`src/rtl/stack_ctrl.sv`:
```
// 16 x 8-bit hardware stack with a four-state request/done controller.
// Ports: clk, reset, req, op[1:0], push_data[7:0] in; busy, done, err, tos, nos, count, empty, full out.
module stack_ctrl (
  input  logic       clk,
  input  logic       reset,
  input  logic       req,
  input  logic [1:0] op,
  input  logic [7:0] push_data,
  output logic       busy,
  output logic       done,
  output logic       err,
  output logic [7:0] tos,
  output logic [7:0] nos,
  output logic [4:0] count,
  output logic       empty,
  output logic       full
);

  typedef enum logic [1:0] {
    IDLE,
    EXEC,
    EXEC2,
    DONE
  } state_t;

  localparam logic [1:0] OP_PUSH = 2'b00;
  localparam logic [1:0] OP_POP  = 2'b01;
  localparam logic [1:0] OP_POP2 = 2'b10;
  localparam logic [1:0] OP_PEEK = 2'b11;

  state_t     state;
  logic [7:0] mem [16];
  logic [1:0] op_q;
  logic [7:0] data_q;
  logic       err_q;
  logic [3:0] top_idx;
  logic [3:0] sec_idx;

  assign empty   = (count == 5'd0);
  assign full    = (count == 5'd16);
  assign top_idx = 4'(count - 5'd1);
  assign sec_idx = 4'(count - 5'd2);

  // done rises on the DONE->IDLE edge and is high for the first IDLE
  // cycle; that cycle is a turnaround, so req is only taken once done
  // has dropped again.
  always_ff @(posedge clk) begin
    if (reset) begin
      state  <= IDLE;
      count  <= 5'd0;
      tos    <= 8'h00;
      nos    <= 8'h00;
      done   <= 1'b0;
      err    <= 1'b0;
      busy   <= 1'b0;
      err_q  <= 1'b0;
      op_q   <= 2'b00;
      data_q <= 8'h00;
    end else begin
      done <= 1'b0;
      err  <= 1'b0;
      unique case (state)
        IDLE: begin
          if (req && !done) begin
            op_q   <= op;
            data_q <= push_data;
            err_q  <= 1'b0;
            busy   <= 1'b1;
            state  <= EXEC;
          end
        end
        EXEC: begin
          state <= DONE;
          unique case (op_q)
            OP_PUSH: begin
              if (full) begin
                err_q <= 1'b1;
              end else begin
                mem[count[3:0]] <= data_q;
                count <= count + 5'd1;
              end
            end
            OP_POP: begin
              if (empty) begin
                err_q <= 1'b1;
              end else begin
                tos   <= mem[top_idx];
                count <= count - 5'd1;
              end
            end
            OP_PEEK: begin
              if (empty) err_q <= 1'b1;
              else       tos   <= mem[top_idx];
            end
            OP_POP2: begin
              // atomic: nothing moves unless both entries exist
              if (count < 5'd2) begin
                err_q <= 1'b1;
              end else begin
                tos   <= mem[top_idx];
                state <= EXEC2;
              end
            end
            default: ;
          endcase
        end
        EXEC2: begin
          nos   <= mem[sec_idx];
          count <= count - 5'd2;
          state <= DONE;
        end
        DONE: begin
          done  <= 1'b1;
          err   <= err_q;
          busy  <= 1'b0;
          state <= IDLE;
        end
        default: state <= IDLE;
      endcase
    end
  end

endmodule

```
`config.mk`:
```
export PLATFORM = ihp-sg13g2
export DESIGN_NAME = stack_ctrl
export DESIGN_NICKNAME = d
export VERILOG_FILES = /design/src/rtl/stack_ctrl.sv
export SDC_FILE = /design/constraint.sdc
export NUM_CORES = 1
export LEC_CHECK = 0
export BUFFER_PORTS_ARGS = -buffer_cell sg13g2_buf_2
export CORE_MARGIN = 24
export CORE_UTILIZATION = 56
export CTS_CLUSTER_SIZE = 5
export DETAILED_ROUTE_END_ITERATION = 10
export GPL_TIMING_DRIVEN = 1
export PLACE_DENSITY = 0.83
export SLEW_MARGIN = 20
export SYNTH_ARGS = -nofsm -noshare
export SYNTH_HDL_FRONTEND = slang
export SYNTH_SLANG_ARGS = --single-unit
export TNS_END_PERCENT = 5
```
`constraint.sdc`:
```
create_clock -name clk -period 1.2 [get_ports clk]
set_clock_uncertainty 0.1 [all_clocks]
set_input_delay 0.12 -clock clk [delete_from_list [all_inputs] [get_ports clk]]
set_output_delay 0.12 -clock clk [all_outputs]
set_load 0.02 [all_outputs]
```
# Yosys cells after proc, flatten, opt, wreduce, memory -nomap -nowiden
# Memories as Yosys holds them, arrays and structs flattened. A register that Yosys moved wholly into a read port is not among the register bits.
# Cells that the tools add are included.
[totals]
input_bits = 13
ff_bits = 29
out_inout_bits = 26
memories = 1
mem_bits_rw = 128
[memory_table]
columns = ["name", "depth", "word_bits", "read_ports", "rd_ports_with_merged_regs", "wr", "line", "source"]
rows = [
  ["mem", 16, 8, 2, 1, 1, "32", "logic [7:0] mem [16];"],
]
[classes]
n_lt_le_gt_ge = 1
reduce_logical = 16
muxes = 25
addsub = 3
eq_ne = 16
n_bitwise = 1
[op_table]
columns = ["op", "n"]
rows = [
  ["5-bit case mux with 2 select lines", 2],
  ["8-bit 2-to-1 mux", 2],
  ["8-bit case mux with 2 select lines", 1],
  ["3-bit inequality test (second input constant)", 5],
  ["1-bit 2-to-1 mux", 13],
  ["5-bit 2-to-1 mux", 2],
  ["2-bit equality test (second input constant)", 4],
  ["2-bit case mux with 4 select lines", 1],
  ["4-bit AND reduction", 2],
  ["2-bit nonzero test", 4],
  ["2-bit inequality test (second input constant)", 3],
  ["5-bit by 1-bit adder with 5-bit output (second input constant)", 1],
  ["5-bit equality test (second input constant)", 1],
  ["5-bit logical NOT", 1],
  ["5-bit by 2-bit < comparator with 1-bit output (second input constant)", 1],
  ["5-bit AND reduction", 1],
  ["5-bit by 1-bit subtractor with 5-bit output (second input constant)", 1],
  ["5-bit by 2-bit subtractor with 5-bit output (second input constant)", 1],
  ["2-bit by 1-bit equality test with 1-bit output (second input constant)", 2],
  ["2-bit logical NOT", 2],
  ["1-bit case mux with 2 select lines", 2],
  ["2-bit AND reduction", 2],
  ["2-bit OR reduction", 2],
  ["3-bit by 1-bit inequality test with 1-bit output (second input constant)", 1],
  ["other kinds (5)", 5],
]

# Logic depth before layout (Yosys ltp)
# Gate-level depths: netlist of the first run.
[logic_depth]
word_depth = 6
ltp_mapped = 10

# Least setup slack after synthesis of the first run
# Ideal clock, no wire load.
[synth_timing]
path_type = "reg2reg"
startpoint = "register count[0]"
endpoint = "memory mem[0][7]"
stages_incl_launch_ff = 8
t_required_ns = 0.982
path_buffers = 3
path_slack_ns = -0.234
period_less_slack_ns = 1.434
t_arrival_ns = 1.216
setup_ns = 0.118
path_cell_list = "dfrbpq_1 > buf_8 > or4_1 > buf_2 > nor2_1 > nand4_1 > buf_2 > mux2_1"
[synth_between]
elab_chain_len = 6
[synth_lines]
columns = ["item", "line", "source"]
rows = [
  ["from (decl)", "14", "output logic [4:0] count,"],
  ["from (signal assigned)", "80", "count <= count + 5'd1;"],
  ["from (signal assigned)", "88", "count <= count - 5'd1;"],
  ["from (signal assigned)", "109", "count <= count - 5'd2;"],
  ["5-bit equality test", "40", "assign full = (count == 5'd16);"],
  ["1-bit 2-to-1 mux", "76", "if (full) begin"],
  ["1-bit 2-to-1 mux", "74", "unique case (op_q)"],
  ["1-bit 2-to-1 mux", "62", "unique case (state)"],
  ["1-bit 2-to-1 mux", "48", "if (reset) begin"],
  ["1-bit 2-to-1 mux (not written as such)", "79", "mem[count[3:0]] <= data_q;"],
  ["to (decl)", "32", ""],
]
# Several ways; a longest one is shown, not always the timed one.

# Worst setup path after layout of the first run
[layout_timing]
startpoint = "register count[0]"
endpoint = "register tos[3]"
[layout_between]
elab_chain_len = 4
[layout_lines]
columns = ["item", "line", "source"]
rows = [
  ["5-bit by 1-bit subtractor with 5-bit output", "-", ""],
  ["memory read 16 x 8 bit", "-", ""],
  ["8-bit 2-to-1 mux (on tied branches)", "84, 92, 97", ""],
  ["8-bit case mux with 2 select lines", "74", ""],
  ["to (signal assigned)", "87", "tos <= mem[top_idx];"],
  ["to (signal assigned)", "93", "else tos <= mem[top_idx];"],
  ["to (signal assigned)", "100", "tos <= mem[top_idx];"],
  ["to (decl)", "12", "output logic [7:0] tos,"],
]
# Several ways; a longest one is shown, not always the timed one. The select of a mux whose other input is x is not followed.
# A chain may end at the register's enable or synchronous reset.

==> results by group, run 1 <==
STA
  – Worst-Margin Slew: around 320 ps
  – Final hold vios: 0
  – Relative slew slack: ~87%
  – Final worst setup slack: -283.2 ps
  – Maximum achievable frequency: around 670 MHz
  – Period Utilization, post-route: 123.6%
  – RSZ-0062 raised after global routing: true
  – Setup-failing EPs final: between 150 and 200
  – Max-fanout violation count: 1
  – Slew Limit Fails: 0
  – Fin Setup TNS: -26080 ps
  – Period minus WS final: between 1000 and 1500 ps

Placed design
  – Placed inst area: 19790 µm²
  – RD Place Congestion: roughly 0.50
  – DP Wirelength: between 30000 and 40000 µm
  – Input/output buffers: 38

Setup path
  – Cells along the critical path: buf_2 -> buf_8 -> buf_4 -> buf_2 -> mux4_1 -> a221oi_1 -> a21oi_1
  – Crit end category: register
  – Worst setup path end: tos[3]$_SDFFE_PP0P_
  – Worst EP required: ~1300 ps
  – Worst EP arrival: 1620 ps
  – Reg2reg path depth: 7
  – R2R Setup Slk: -280 ps
  – Crit path from: count[0]$_SDFFE_PP0P_
  – Crit-path slowest cell: a221oi_1
  – Startpoint types: register
  – Most used cell, CP: buf_2
  – Worst path max stage delay: 300 ps
  – R2r endpoint: tos[3]$_SDFFE_PP0P_
  – Max FO, Critical Path: 8
  – Critical path class: register to register
  – Worst r2r src: count[0]$_SDFFE_PP0P_

Route
  – WL/cell: approximately 32 µm
  – DRC viols: 0
  – DRT iter0 DRCs: approximately 600
  – DRT antenna net count: 0
  – Via count: a little under 8k
  – 1st-pass router iterations: 5
  – Total Wirelength: ~40000 µm
  – Vias/cell: between 6 and 7

Clock network
  – CTS clk-pin slew, worst paths: 30 ps
  – Sink Count: between 150 and 200
  – H-tree Lvls: 5
  – CTS tree: built
  – Clock Latency Late Sink: between 300 and 400 ps
  – CTS buffer count: a little under 50
  – Root Driver: buf_8
  – Longest Clk Path Bufs: 3

Finish
  – Area Overhead vs Synth: 30.07%
  – Core Util, Final: between 70 and 80%
  – Final #Nets: 1272
  – Post-route cell area: about 22000 µm²
  – Antenna cells: 0
  – Layout cell share with drive strength beyond 1: between 20% and 30%

Logic synthesis
  – Synthesis warning total: 1
  – #FFs+latches synth: 165
  – Register area share after synthesis: 47.94%
  – Synth cell types: 37
  – Mapped Cells: 847
  – Synthesized area per cell: between 15 and 20 µm²
  – Post-Syn Area: 16860 µm²

Floorplanning
  – IO Pins: 39
  – Die ar.: ~49000 µm²
  – Die Span Y: between 200 and 250 µm
  – CORE AREA: slightly below 30000 µm²
  – DIE WIDTH: around 220 µm
  – Rows: 45
  – Effective utilization at floorplan: a little under three fifths
  – N_taps: 0

GRT
  – Vias in the first global route: between 8k and 9k
  – Largest net degree at the start of global routing: 17
  – Total congestion overflow: 0
  – Total GRT Usage: 10.92%
  – First-pass GRT wire length: ~60000 µm
  – Initial antenna violation count: 0

Pwr
  – P_leak: ~0.66 µW
  – Worst vdd ir: approximately 0.0075 V
  – PwrDens: 833.5 nW/µm²

Worst hold path
  – Hold Path Cell Cnt: 1
  – Worst hold path class: register to register

Run
  – Max_cap viols: 0

Outcome
  – Outcome: finished, violations left
  – Violated checks: max-fanout violations, negative setup slack
timing repair:
action	in CTS	in global routing
gates resized for setup	51	17
endpoints found under the hold margin	16	0
endpoints found under the setup margin	153	154
pin swaps	25	9
setup buffers	9	1
hold buffers	12	0
layout make-up:
| cell class | instances | area [µm²] |
|---|---|---|
| fillers | 1168 | 7544 |
| clock inverters | 5 | 27.22 |
| repair buffers | 288 | 3213 |
| tie cells | 165 | 1198 |
| multi-input cells | 579 | 7802 |
| clock buffers | 50 | 1511 |
| flip-flops and latches | 165 | 8094 |
| inverters | 11 | 85.28 |
per-layer routing:
| layer | wire [µm] | vias to the layer above | track usage [%] | share of wire (%) |
|---|---|---|---|---|
| Metal5 | 24 | - | 0 | 0.059 |
| Metal4 | 2643 | 5 | 0.8296 | 6.5 |
| Metal3 | 17570 | 351 | 17.08 | 43 |
| Metal2 | 20200 | 3677 | 26.92 | 50 |
| Metal1 | - | 3853 | - | - |
Yosys cell counts:
library cell	number	area (µm²)
a21oi_1	57	517.1
inv_1	9	48.99
nor2b_1	12	108.9
xnor2_1	5	72.58
nor4_1	4	43.55
nand2_1	62	450.0
nor3_1	14	127.0
or2_1	1	9.072
and3_2	1	12.70
buf_1	39	283.0
nor4_2	3	65.32
or3_1	1	12.70
mux4_1	28	1067
nand3_1	21	190.5
mux2_1	158	2867
o21ai_1	66	598.8
dfrbpq_1	165	8083
or4_1	2	29.03
nand3b_1	3	38.10
nand2b_1	31	281.2
buf_4	11	159.7
buf_2	28	254.0
a22oi_1	9	97.64
inv_8	2	36.29
a221oi_1	21	304.8
and2_1	16	145.2
buf_16	1	45.36
nor2_2	5	54.43
nor2_1	31	225.0
nor2b_2	2	25.40
buf_8	12	283.0
a21o_1	9	114.3
nand4_1	6	65.32
xor2_1	2	29.03
tiehi	1	7.258
nor3_2	2	32.66
nand2_2	7	76.20
cell usage in the layout (no fill, tap or decap), types with 36 or more instances in the layout:
master / netlist / final
buf_8: 12 / 64
a21oi_1: 57 / 55
dfrbpq_1: 165 / 159
buf_1: 39 / 114
buf_2: 28 / 94
o21ai_1: 66 / 66
nand2_1: 62 / 54
buf_4: 11 / 36
tiehi: 1 / 165
mux2_1: 158 / 158
kinds of logic (layout without fill, tap and decap cells):
| kind of cell | count (synthesis) | after routing | synth area share [%] |
|---|---|---|---|
| flip-flops | 165 | 165 | 47.94 |
| AO/OA/AOI/OAI | 162 | 162 | 9.683 |
| buffers and inverters | 102 | 354 | 6.586 |
| AND/OR/NAND/NOR | 224 | 224 | 11.82 |
| XOR/XNOR | 7 | 7 | 0.6026 |
| other | 1 | 165 | 0.04304 |
| multiplexers | 186 | 186 | 23.33 |
how the worst min path moves through the flow:
| stage | from | end |
|---|---|---|
| after floorplan | push_data[0] | data_q[0]$_SDFFE_PP0P_ |
| after global placement | err_q$_SDFFE_PP0P_ | err$_SDFF_PP0_ |
| after detailed placement | err_q$_SDFFE_PP0P_ | err$_SDFF_PP0_ |
| after CTS | err_q$_SDFFE_PP0P_ | err$_SDFF_PP0_ |
| after global routing | op[0] | op_q[0]$_SDFFE_PP0P_ |
| final | err_q$_SDFFE_PP0P_ | err$_SDFF_PP0_ |
critical path: cells and delay by family, from the launching register on:
family | cells | cell delay, ps
buffers and inverters | 4 | 420
flip-flops | 1 | 240
multiplexers | 1 | 130
AO/OA/AOI/OAI | 2 | 450
registers in the layout, indices dropped and copies added, names as in the netlist, 2 cells and up:
name / flops
count: 5
data_q: 8
mem: 128
nos: 8
op_q: 2
state: 2
tos: 8
report_power, final:
| group | switching (µW) | internal, µW |
|---|---|---|
| clock | 1860 | 3970 |
| sequential | 271 | 8080 |
| combinational | 1990 | 2100 |
| total | 4120 | 14200 |
per-stage QoR:
step	total power (µW)	hold WS (ps)	setup slack, ps	std cells
final	18280	175.4	-283.2	1263
after global routing	18770	176.8	-328.6	1263
after CTS	18080	176.5	-243.4	1262
after detailed placement	12010	171.0	-280.1	1186
after global placement	11930	160.9	-258.8	1186
after floorplan	10700	125.8	-174.7	1011
No activity file was read; power rests on OpenSTA's default activity.
==> run 2: changes to the inputs <==
--- a/config.mk
+++ b/config.mk
@@ -12,6 +12,7 @@
 export DETAILED_ROUTE_END_ITERATION = 10
 export GPL_TIMING_DRIVEN = 1
 export PLACE_DENSITY = 0.83
+export RECOVER_POWER = 50
 export SLEW_MARGIN = 20
 export SYNTH_ARGS = -nofsm -noshare
 export SYNTH_HDL_FRONTEND = slang
==> run 2 against run 1 <==
Sequential share of layout area grew 0.055 points. Worst hold slack is essentially flat. Critical endpoint unchanged. The flow still finishes with violations (max-fanout violations, negative setup slack). Sequential power is essentially flat.
==> results by group, run 2 (synthesis gave the netlist of run 1 again) <==
Finish
  – Non-filler cells, final: 1263 (unchanged)
  – Largest register FFs: 128 (unchanged)
  – Most frequent cells in the layout: tiehi, dfrbpq_1, mux2_1, buf_1, buf_2 (unchanged)
  – Antenna cells: 0 (unchanged)
  – Commonest non-fill, non-tap cell in the layout: tiehi (unchanged)
  – Area Overhead vs Synth: 29.87% (was 30.07%)
  – Layout cell share with drive strength beyond 1: 19.79% (was 21.22%)
  – Filler cells: 1176 (was 1168)
  – Register Area: 8094 µm² (unchanged)
  – Final #Nets: 1272 (unchanged)
  – Area of the multi-input gates: 7802 µm² (unchanged)

STA
  – RSZ-0062 raised after global routing: true (unchanged)
  – Fin Setup TNS: -27090 ps (was -26080 ps)
  – Period minus WS final: 1495 ps (was 1483 ps)
  – Slew Limit Fails: 0 (unchanged)
  – Maximum achievable frequency: 669.0 MHz (was 674.2 MHz)
  – Relative slew slack: 87.55% (was 87.34%)
  – Period Utilization, post-route: 124.6% (was 123.6%)
  – Worst-Margin Slew: 312.2 ps (was 317.3 ps)
  – Final hold vios: 0 (unchanged)
  – Final worst setup slack: -294.7 ps (was -283.2 ps)
  – Max-fanout violation count: 1 (unchanged)
  – WHS: 175.4 ps (about the same)
  – Setup-failing EPs final: 152 (unchanged)

Floorplanning
  – CORE AREA: 29470 µm² (unchanged)
  – DIE WIDTH: 221.5 µm (unchanged)
  – IO Pins: 39 (unchanged)
  – Die ar.: 49070 µm² (unchanged)
  – Effective utilization at floorplan: 57.21% (unchanged)
  – Die Span Y: 221.5 µm (unchanged)
  – Rows: 45 (unchanged)
  – N_taps: 0 (unchanged)

Clock network
  – Longest Clk Path Bufs: 3 (unchanged)
  – CTS tree: built (unchanged)
  – Clock Latency Late Sink: 370 ps (was 380 ps)
  – CTS buffer count: 49 (unchanged)
  – Root Driver: buf_8 (unchanged)
  – H-tree Lvls: 5 (unchanged)
  – CTS clk-pin slew, worst paths: 30 ps (about the same)
  – Sink Count: 165 (unchanged)

Setup path
  – Startpoint types: register (unchanged)
  – Worst EP required: 1340 ps (about the same)
  – Worst r2r src: count[0]$_SDFFE_PP0P_ (unchanged)
  – Max FO, Critical Path: 8 (unchanged)
  – Crit-path slowest cell: a221oi_1 (unchanged)
  – Delay-heaviest family, CP: compound AO/OA/AOI/OAI gates (unchanged)
  – Critical path class: register to register (unchanged)
  – Cells along the critical path: buf_2 -> buf_8 -> buf_4 -> buf_2 -> mux4_1 -> a221oi_1 -> a21oi_1 (unchanged)
  – Reg2reg path depth: 7 (unchanged)
  – Worst EP arrival: 1630 ps (was 1620 ps)
  – R2r endpoint: tos[3]$_SDFFE_PP0P_ (unchanged)
  – R2R Setup Slk: -290 ps (was -280 ps)
  – Worst path max stage delay: 290 ps (was 300 ps)
  – Levels on crit path: 7 (unchanged)
  – Most used cell, CP: buf_2 (unchanged)
  – Crit path buffers/inverters: 4 (unchanged)
  – Crit end category: register (unchanged)

Route
  – DRC viols: 0 (unchanged)
  – DRT iter0 DRCs: 622 (was 602)
  – Total Wirelength: 40400 µm (was 40440 µm)
  – DRT antenna net count: 0 (unchanged)
  – 1st-pass router iterations: 4 (was 5)
  – WL/cell: 31.98 µm (was 32.02 µm)
  – Via count: 7931 (was 7886)
  – Vias/cell: 6.279 (was 6.244)

GRT
  – Total GRT Usage: 10.92% (unchanged)
  – First-pass GRT wire length: 59890 µm (unchanged)
  – Initial antenna violation count: 0 (unchanged)
  – Largest net degree at the start of global routing: 17 (unchanged)
  – Vias in the first global route: 8014 (unchanged)
  – Total congestion overflow: 0 (unchanged)

Placed design
  – RD Place Congestion: 0.5045 (unchanged)
  – Placement Setup Slack: -280.1 ps (unchanged)
  – DP Wirelength: 30080 µm (unchanged)
  – Placed cell count: 1186 (unchanged)
  – Input/output buffers: 38 (unchanged)

Outcome
  – Violated checks: max-fanout violations, negative setup slack (unchanged)
  – Outcome: finished, violations left (unchanged)

Run
  – Max_cap viols: 0 (unchanged)

Pwr
  – P_leak: 0.6563 µW (was 0.6567 µW)
  – PwrDens: 834.5 nW/µm² (was 833.5 nW/µm²)
  – Worst vdd ir: 0.007493 V (was 0.007537 V)
  – Combinational cell fraction of total power: 22.4% (about the same)
  – Switch Pwr: 4120 µW (about the same)
  – Clock group share of total power: 31.9% (about the same)
  – Reg power frac: 45.7% (about the same)
  – Sw Ratio: 22.55% (was 22.54%)
  – Tot Pwr: 18270 µW (was 18280 µW)
  – Pint: 14150 µW (was 14160 µW)

Worst hold path
  – Hold_sp: err_q$_SDFFE_PP0P_ (unchanged)
  – Hold Path Cell Cnt: 1 (unchanged)
  – Worst hold path class: register to register (unchanged)
  – Worst Hold End: err$_SDFF_PP0_ (unchanged)
[run 2: cell types whose count changed in the layout (fill, tap and decap cells not counted)]
cell | previous run | this run
buf_1 | 114 | 132
buf_2 | 94 | 76
[run 2: worst reg2reg max path: stages (launching register included)]
cell and delay (ps):
dfrbpq_2 240, buf_2 120, buf_8 90, buf_4 130
buf_2 100, mux4_1 140, a221oi_1 290, a21oi_1 150
[run 2: repair_timing]
action | 4_1_cts | 5_1_grt
pin swaps | 25 | 9
setup buffers | 9 | 1
hold buffers | 12 | 0
endpoints found under the hold margin | 16 | 0
setup endpoints to repair | 153 | 154
resized for setup | 51 | 17
[run 2: final cells by class]
class / instances / share of cell area [%]
Sequential cell: 165 / 36.96
Multi-Input combinational cell: 579 / 35.63
Timing Repair Buffer: 288 / 14.52
Clock buffer: 50 / 6.902
Tie cell: 165 / 5.469
Inverter: 11 / 0.3894
Clock inverter: 5 / 0.1243
[run 2: metrics by stage]
step	util, %	cell area, µm²
after global routing	74.29	21900
final	74.29	21900
after detailed placement	67.14	19790
after global placement	67.14	19790
after floorplan	-	18070
after CTS	74.03	21820
[run 2: worst max path at each step]
stage / start / end / slack, ps
final: count[0]$_SDFFE_PP0P_ / tos[3]$_SDFFE_PP0P_ / -290
after global routing: count[0]$_SDFFE_PP0P_ / mem[12][2]$_DFFE_PP_ / -330
after CTS: count[0]$_SDFFE_PP0P_ / mem[12][6]$_DFFE_PP_ / -240
after detailed placement: count[0]$_SDFFE_PP0P_ / tos[5]$_SDFFE_PP0P_ / -280
after global placement: count[0]$_SDFFE_PP0P_ / tos[3]$_SDFFE_PP0P_ / -260
after floorplan: count[0]$_SDFFE_PP0P_ / mem[8][5]$_DFFE_PP_ / -170
[run 2: power by group through the flow]
stage | logic (µW) | registers, µW | clock network (µW)
after floorplan | 2380 | 8320 | 0
after global placement | 3550 | 8390 | 0
after detailed placement | 3600 | 8410 | 0
after CTS | 3900 | 8350 | 5840
after global routing | 4310 | 8380 | 6070
final | 4090 | 8350 | 5830
[run 2: routing by layer]
layer | track usage [%] | wire, µm | vias up
Metal4 | 0.8296 | 2832 | 10
Metal2 | 26.92 | 20000 | 3678
Metal3 | 17.08 | 17490 | 392
Metal5 | 0 | 69 | -
Metal1 | - | - | 3851
==> run 3: changes to the inputs <==
--- a/config.mk
+++ b/config.mk
@@ -7,11 +7,11 @@
 export LEC_CHECK = 0
 export BUFFER_PORTS_ARGS = -buffer_cell sg13g2_buf_2
 export CORE_MARGIN = 24
-export CORE_UTILIZATION = 56
+export CORE_UTILIZATION = 55
 export CTS_CLUSTER_SIZE = 5
 export DETAILED_ROUTE_END_ITERATION = 10
 export GPL_TIMING_DRIVEN = 1
-export PLACE_DENSITY = 0.83
+export PLACE_DENSITY = 0.82
 export RECOVER_POWER = 50
 export SLEW_MARGIN = 20
 export SYNTH_ARGS = -nofsm -noshare
==> run 3 against run 2 <==
The run still ends with max-fanout violations, negative setup slack unresolved. First-iteration DRC count decreased by 3.5%. Register-to-register slack got worse by 30 ps. Critical endpoint is now mem[12][1]$_DFFE_PP_. Largest power group unchanged. Count of clock-buffer cells in the layout increased by 1. Combinational power increased by 6.8%. Critical path type unchanged. Wire length increased by 8.1%.
==> results by group, run 3 (synthesis gave the netlist of run 1 again) <==
Pwr
  – Tot Pwr: 18610 µW (was 18270 µW)
  – Clock group share of total power: 31.6% (was 31.9%)
  – P_leak: 0.6726 µW (was 0.6563 µW)
  – Switch Pwr: 4270 µW (was 4120 µW)
  – PwrDens: 836.7 nW/µm² (was 834.5 nW/µm²)
  – Combinational cell fraction of total power: 23.5% (was 22.4%)
  – Sw Ratio: 22.95% (was 22.55%)
  – Pint: 14330 µW (was 14150 µW)
  – Reg power frac: 45.0% (was 45.7%)
  – Worst vdd ir: 0.01062 V (was 0.007493 V)

Finish
  – Filler cells: 1097 (was 1176)
  – Final #Nets: 1288 (was 1272)
  – Post-route cell area: 22240 µm² (was 21900 µm²)
  – Commonest non-fill, non-tap cell in the layout: tiehi (unchanged)
  – Most frequent cells in the layout: tiehi, dfrbpq_1, mux2_1, buf_1, buf_8 (was tiehi, dfrbpq_1, mux2_1, buf_1, buf_2)
  – Largest register FFs: 128 (unchanged)
  – Layout cell share with drive strength beyond 1: 19.77% (was 19.79%)
  – Register Area: 8090 µm² (was 8094 µm²)
  – Area of the multi-input gates: 7784 µm² (was 7802 µm²)
  – Area Overhead vs Synth: 31.88% (was 29.87%)
  – Antenna cells: 0 (unchanged)

STA
  – Fin Setup TNS: -30320 ps (was -27090 ps)
  – Worst-Margin Slew: 231.2 ps (was 312.2 ps)
  – Period Utilization, post-route: 126.8% (was 124.6%)
  – Final hold vios: 0 (unchanged)
  – Max-fanout violation count: 1 (unchanged)
  – Slew Limit Fails: 0 (unchanged)
  – Setup-failing EPs final: 153 (was 152)
  – Relative slew slack: 90.78% (was 87.55%)
  – Final worst setup slack: -321.3 ps (was -294.7 ps)
  – Maximum achievable frequency: 657.3 MHz (was 669.0 MHz)
  – RSZ-0062 raised after global routing: true (unchanged)
  – Period minus WS final: 1521 ps (was 1495 ps)

Floorplanning
  – Rows: 45 (unchanged)
  – Die Span Y: 223.1 µm (was 221.5 µm)
  – Effective utilization at floorplan: 56.73% (was 57.21%)
  – DIE WIDTH: 223.1 µm (was 221.5 µm)
  – CORE AREA: 29720 µm² (was 29470 µm²)
  – IO Pins: 39 (unchanged)
  – Die ar.: 49770 µm² (was 49070 µm²)
  – N_taps: 0 (unchanged)

Placed design
  – Placed inst area: 19740 µm² (was 19790 µm²)
  – Input/output buffers: 38 (unchanged)
  – RD Place Congestion: 0.5128 (was 0.5045)
  – DP Wirelength: 29590 µm (was 30080 µm)

Outcome
  – Outcome: finished, violations left (unchanged)
  – Violated checks: max-fanout violations, negative setup slack (unchanged)

Setup path
  – Cells along the critical path: buf_8 -> inv_8 -> and3_2 -> nand3b_1 -> nor4_2 -> buf_2 -> nand2_2 -> buf_8 -> mux2_1 (was buf_2 -> buf_8 -> buf_4 -> buf_2 -> mux4_1 -> a221oi_1 -> a21oi_1)
  – Critical path class: register to register (unchanged)
  – R2r endpoint: mem[12][1]$_DFFE_PP_ (was tos[3]$_SDFFE_PP0P_)
  – Worst EP required: 1350 ps (was 1340 ps)
  – Worst path max stage delay: 210 ps (was 290 ps)
  – Startpoint types: register (unchanged)
  – Max FO, Critical Path: 4 (was 8)
  – Reg2reg path depth: 9 (was 7)
  – Worst r2r src: count[0]$_SDFFE_PP0P_ (unchanged)
  – R2R Setup Slk: -320 ps (was -290 ps)
  – Crit-path slowest cell: dfrbpq_2 (was a221oi_1)
  – Most used cell, CP: buf_8 (was buf_2)
  – Worst EP arrival: 1670 ps (was 1630 ps)
  – Crit end category: register (unchanged)

Worst hold path
  – Hold_sp: reset (was err_q$_SDFFE_PP0P_)
  – Worst Hold End: nos[0]$_SDFFE_PP0P_ (was err$_SDFF_PP0_)
  – Worst hold path class: input port to register (was register to register)
  – Hold Path Cell Cnt: 3 (was 1)

GRT
  – Total GRT Usage: 11.69% (was 10.92%)
  – Largest net degree at the start of global routing: 17 (unchanged)
  – Vias in the first global route: 8345 (was 8014)
  – Initial antenna violation count: 0 (unchanged)
  – Total congestion overflow: 0 (unchanged)
  – First-pass GRT wire length: 64030 µm (was 59890 µm)

Route
  – WL/cell: 34.13 µm (was 31.98 µm)
  – 1st-pass router iterations: 4 (unchanged)
  – Metal3 Routed Length: 18190 µm (was 17490 µm)
  – DR WL Metal4: 4890 µm (was 2832 µm)
  – Vias/cell: 6.634 (was 6.279)
  – Total Wirelength: 43680 µm (was 40400 µm)
  – Wl on Metal2: 20530 µm (was 20000 µm)
  – DRC viols: 0 (unchanged)
  – DRT iter0 DRCs: 600 (was 622)
  – DRT antenna net count: 0 (unchanged)
  – Via count: 8492 (was 7931)

Run
  – Max_cap viols: 0 (unchanged)

Clock network
  – Longest Clk Path Bufs: 3 (unchanged)
  – CTS tree: built (unchanged)
  – Root Driver: buf_8 (unchanged)
  – Clock Latency Late Sink: 380 ps (was 370 ps)
  – CTS buffer count: 49 (unchanged)
  – CTS clk-pin slew, worst paths: 30 ps (about the same)
  – Sink Count: 165 (unchanged)
  – H-tree Lvls: 5 (unchanged)
[run 3: cell count changes in the layout (fill, tap and decap cells not counted), moves of 2 or more]
cell and change:
buf_1 +12, buf_16 +3, buf_2 -7, buf_4 +2, buf_8 +8, dfrbpq_1 +2, dfrbpq_2 -2, nand2_1 -2
nand2_2 +2, nor3_1 +4, nor3_2 -4
[run 3: per-layer routing]
layer,vias up,share of wire [%],GRT usage [%]
Metal2,3934,47,28.70
Metal3,643,42,17.56
Metal4,12,11,1.906
Metal1,3903,-,-
Metal5,-,0.16,0
[run 3: layout make-up]
cell class                      instances  share of cell area [%]
Clock inverter                          5                  0.1224
Inverter                               11                  0.3835
Multi-Input combinational cell        579                   35.00
Timing Repair Buffer                  304                   15.89
Sequential cell                       165                   36.38
Tie cell                              165                   5.385
Clock buffer                           51                   6.829
[run 3: repair_timing]
action	4_1_cts	5_1_grt
setup endpoints to repair	154	155
setup buffers	14	3
pin swaps	30	13
hold buffers	11	0
gates resized for setup	71	29
hold endpoints to repair	12	0
[run 3: power by group through the flow]
| stage | clock [µW] | sequential, µW | combinational [µW] |
|---|---|---|---|
| after floorplan | 0 | 8320 | 2380 |
| after global placement | 0 | 8390 | 3530 |
| after detailed placement | 0 | 8410 | 3610 |
| after CTS | 5860 | 8350 | 4110 |
| after global routing | 6130 | 8390 | 4580 |
| final | 5870 | 8370 | 4370 |
[run 3: how the worst max path moves through the flow]
stage / from / depth (start not counted) / slack (ps) / endpoint
2_1_floorplan: count[0]$_SDFFE_PP0P_ / 8 / -170 / mem[8][5]$_DFFE_PP_
3_3_place_gp: count[1]$_SDFFE_PP0P_ / 8 / -190 / mem[12][7]$_DFFE_PP_
3_5_place_dp: count[0]$_SDFFE_PP0P_ / 11 / -640 / nos[7]$_SDFFE_PP0P_
4_1_cts: count[0]$_SDFFE_PP0P_ / 9 / -270 / mem[12][3]$_DFFE_PP_
5_1_grt: count[0]$_SDFFE_PP0P_ / 10 / -350 / mem[1][4]$_DFFE_PP_
6_report: count[0]$_SDFFE_PP0P_ / 9 / -320 / mem[12][1]$_DFFE_PP_
[run 3: critical path, delay by kind of cell, from the launching register on]
kind / cells / cell delay [ps]
multiplexers: 1 / 150
buffers and inverters: 4 / 370
AND/OR/NAND/NOR: 4 / 570
flip-flops: 1 / 210
[run 3: metrics by stage]
stage | worst slack, ps | utilization, % | cells | hold slack (ps)
final | -321.3 | 74.82 | 1280 | 36.09
after global routing | -352.6 | 74.82 | 1280 | 23.84
after CTS | -265.9 | 74.37 | 1277 | 13.48
after detailed placement | -638.8 | 66.42 | 1196 | 162.8
after global placement | -194.0 | 66.37 | 1194 | 158.5
after floorplan | -174.7 | - | 1011 | 125.8
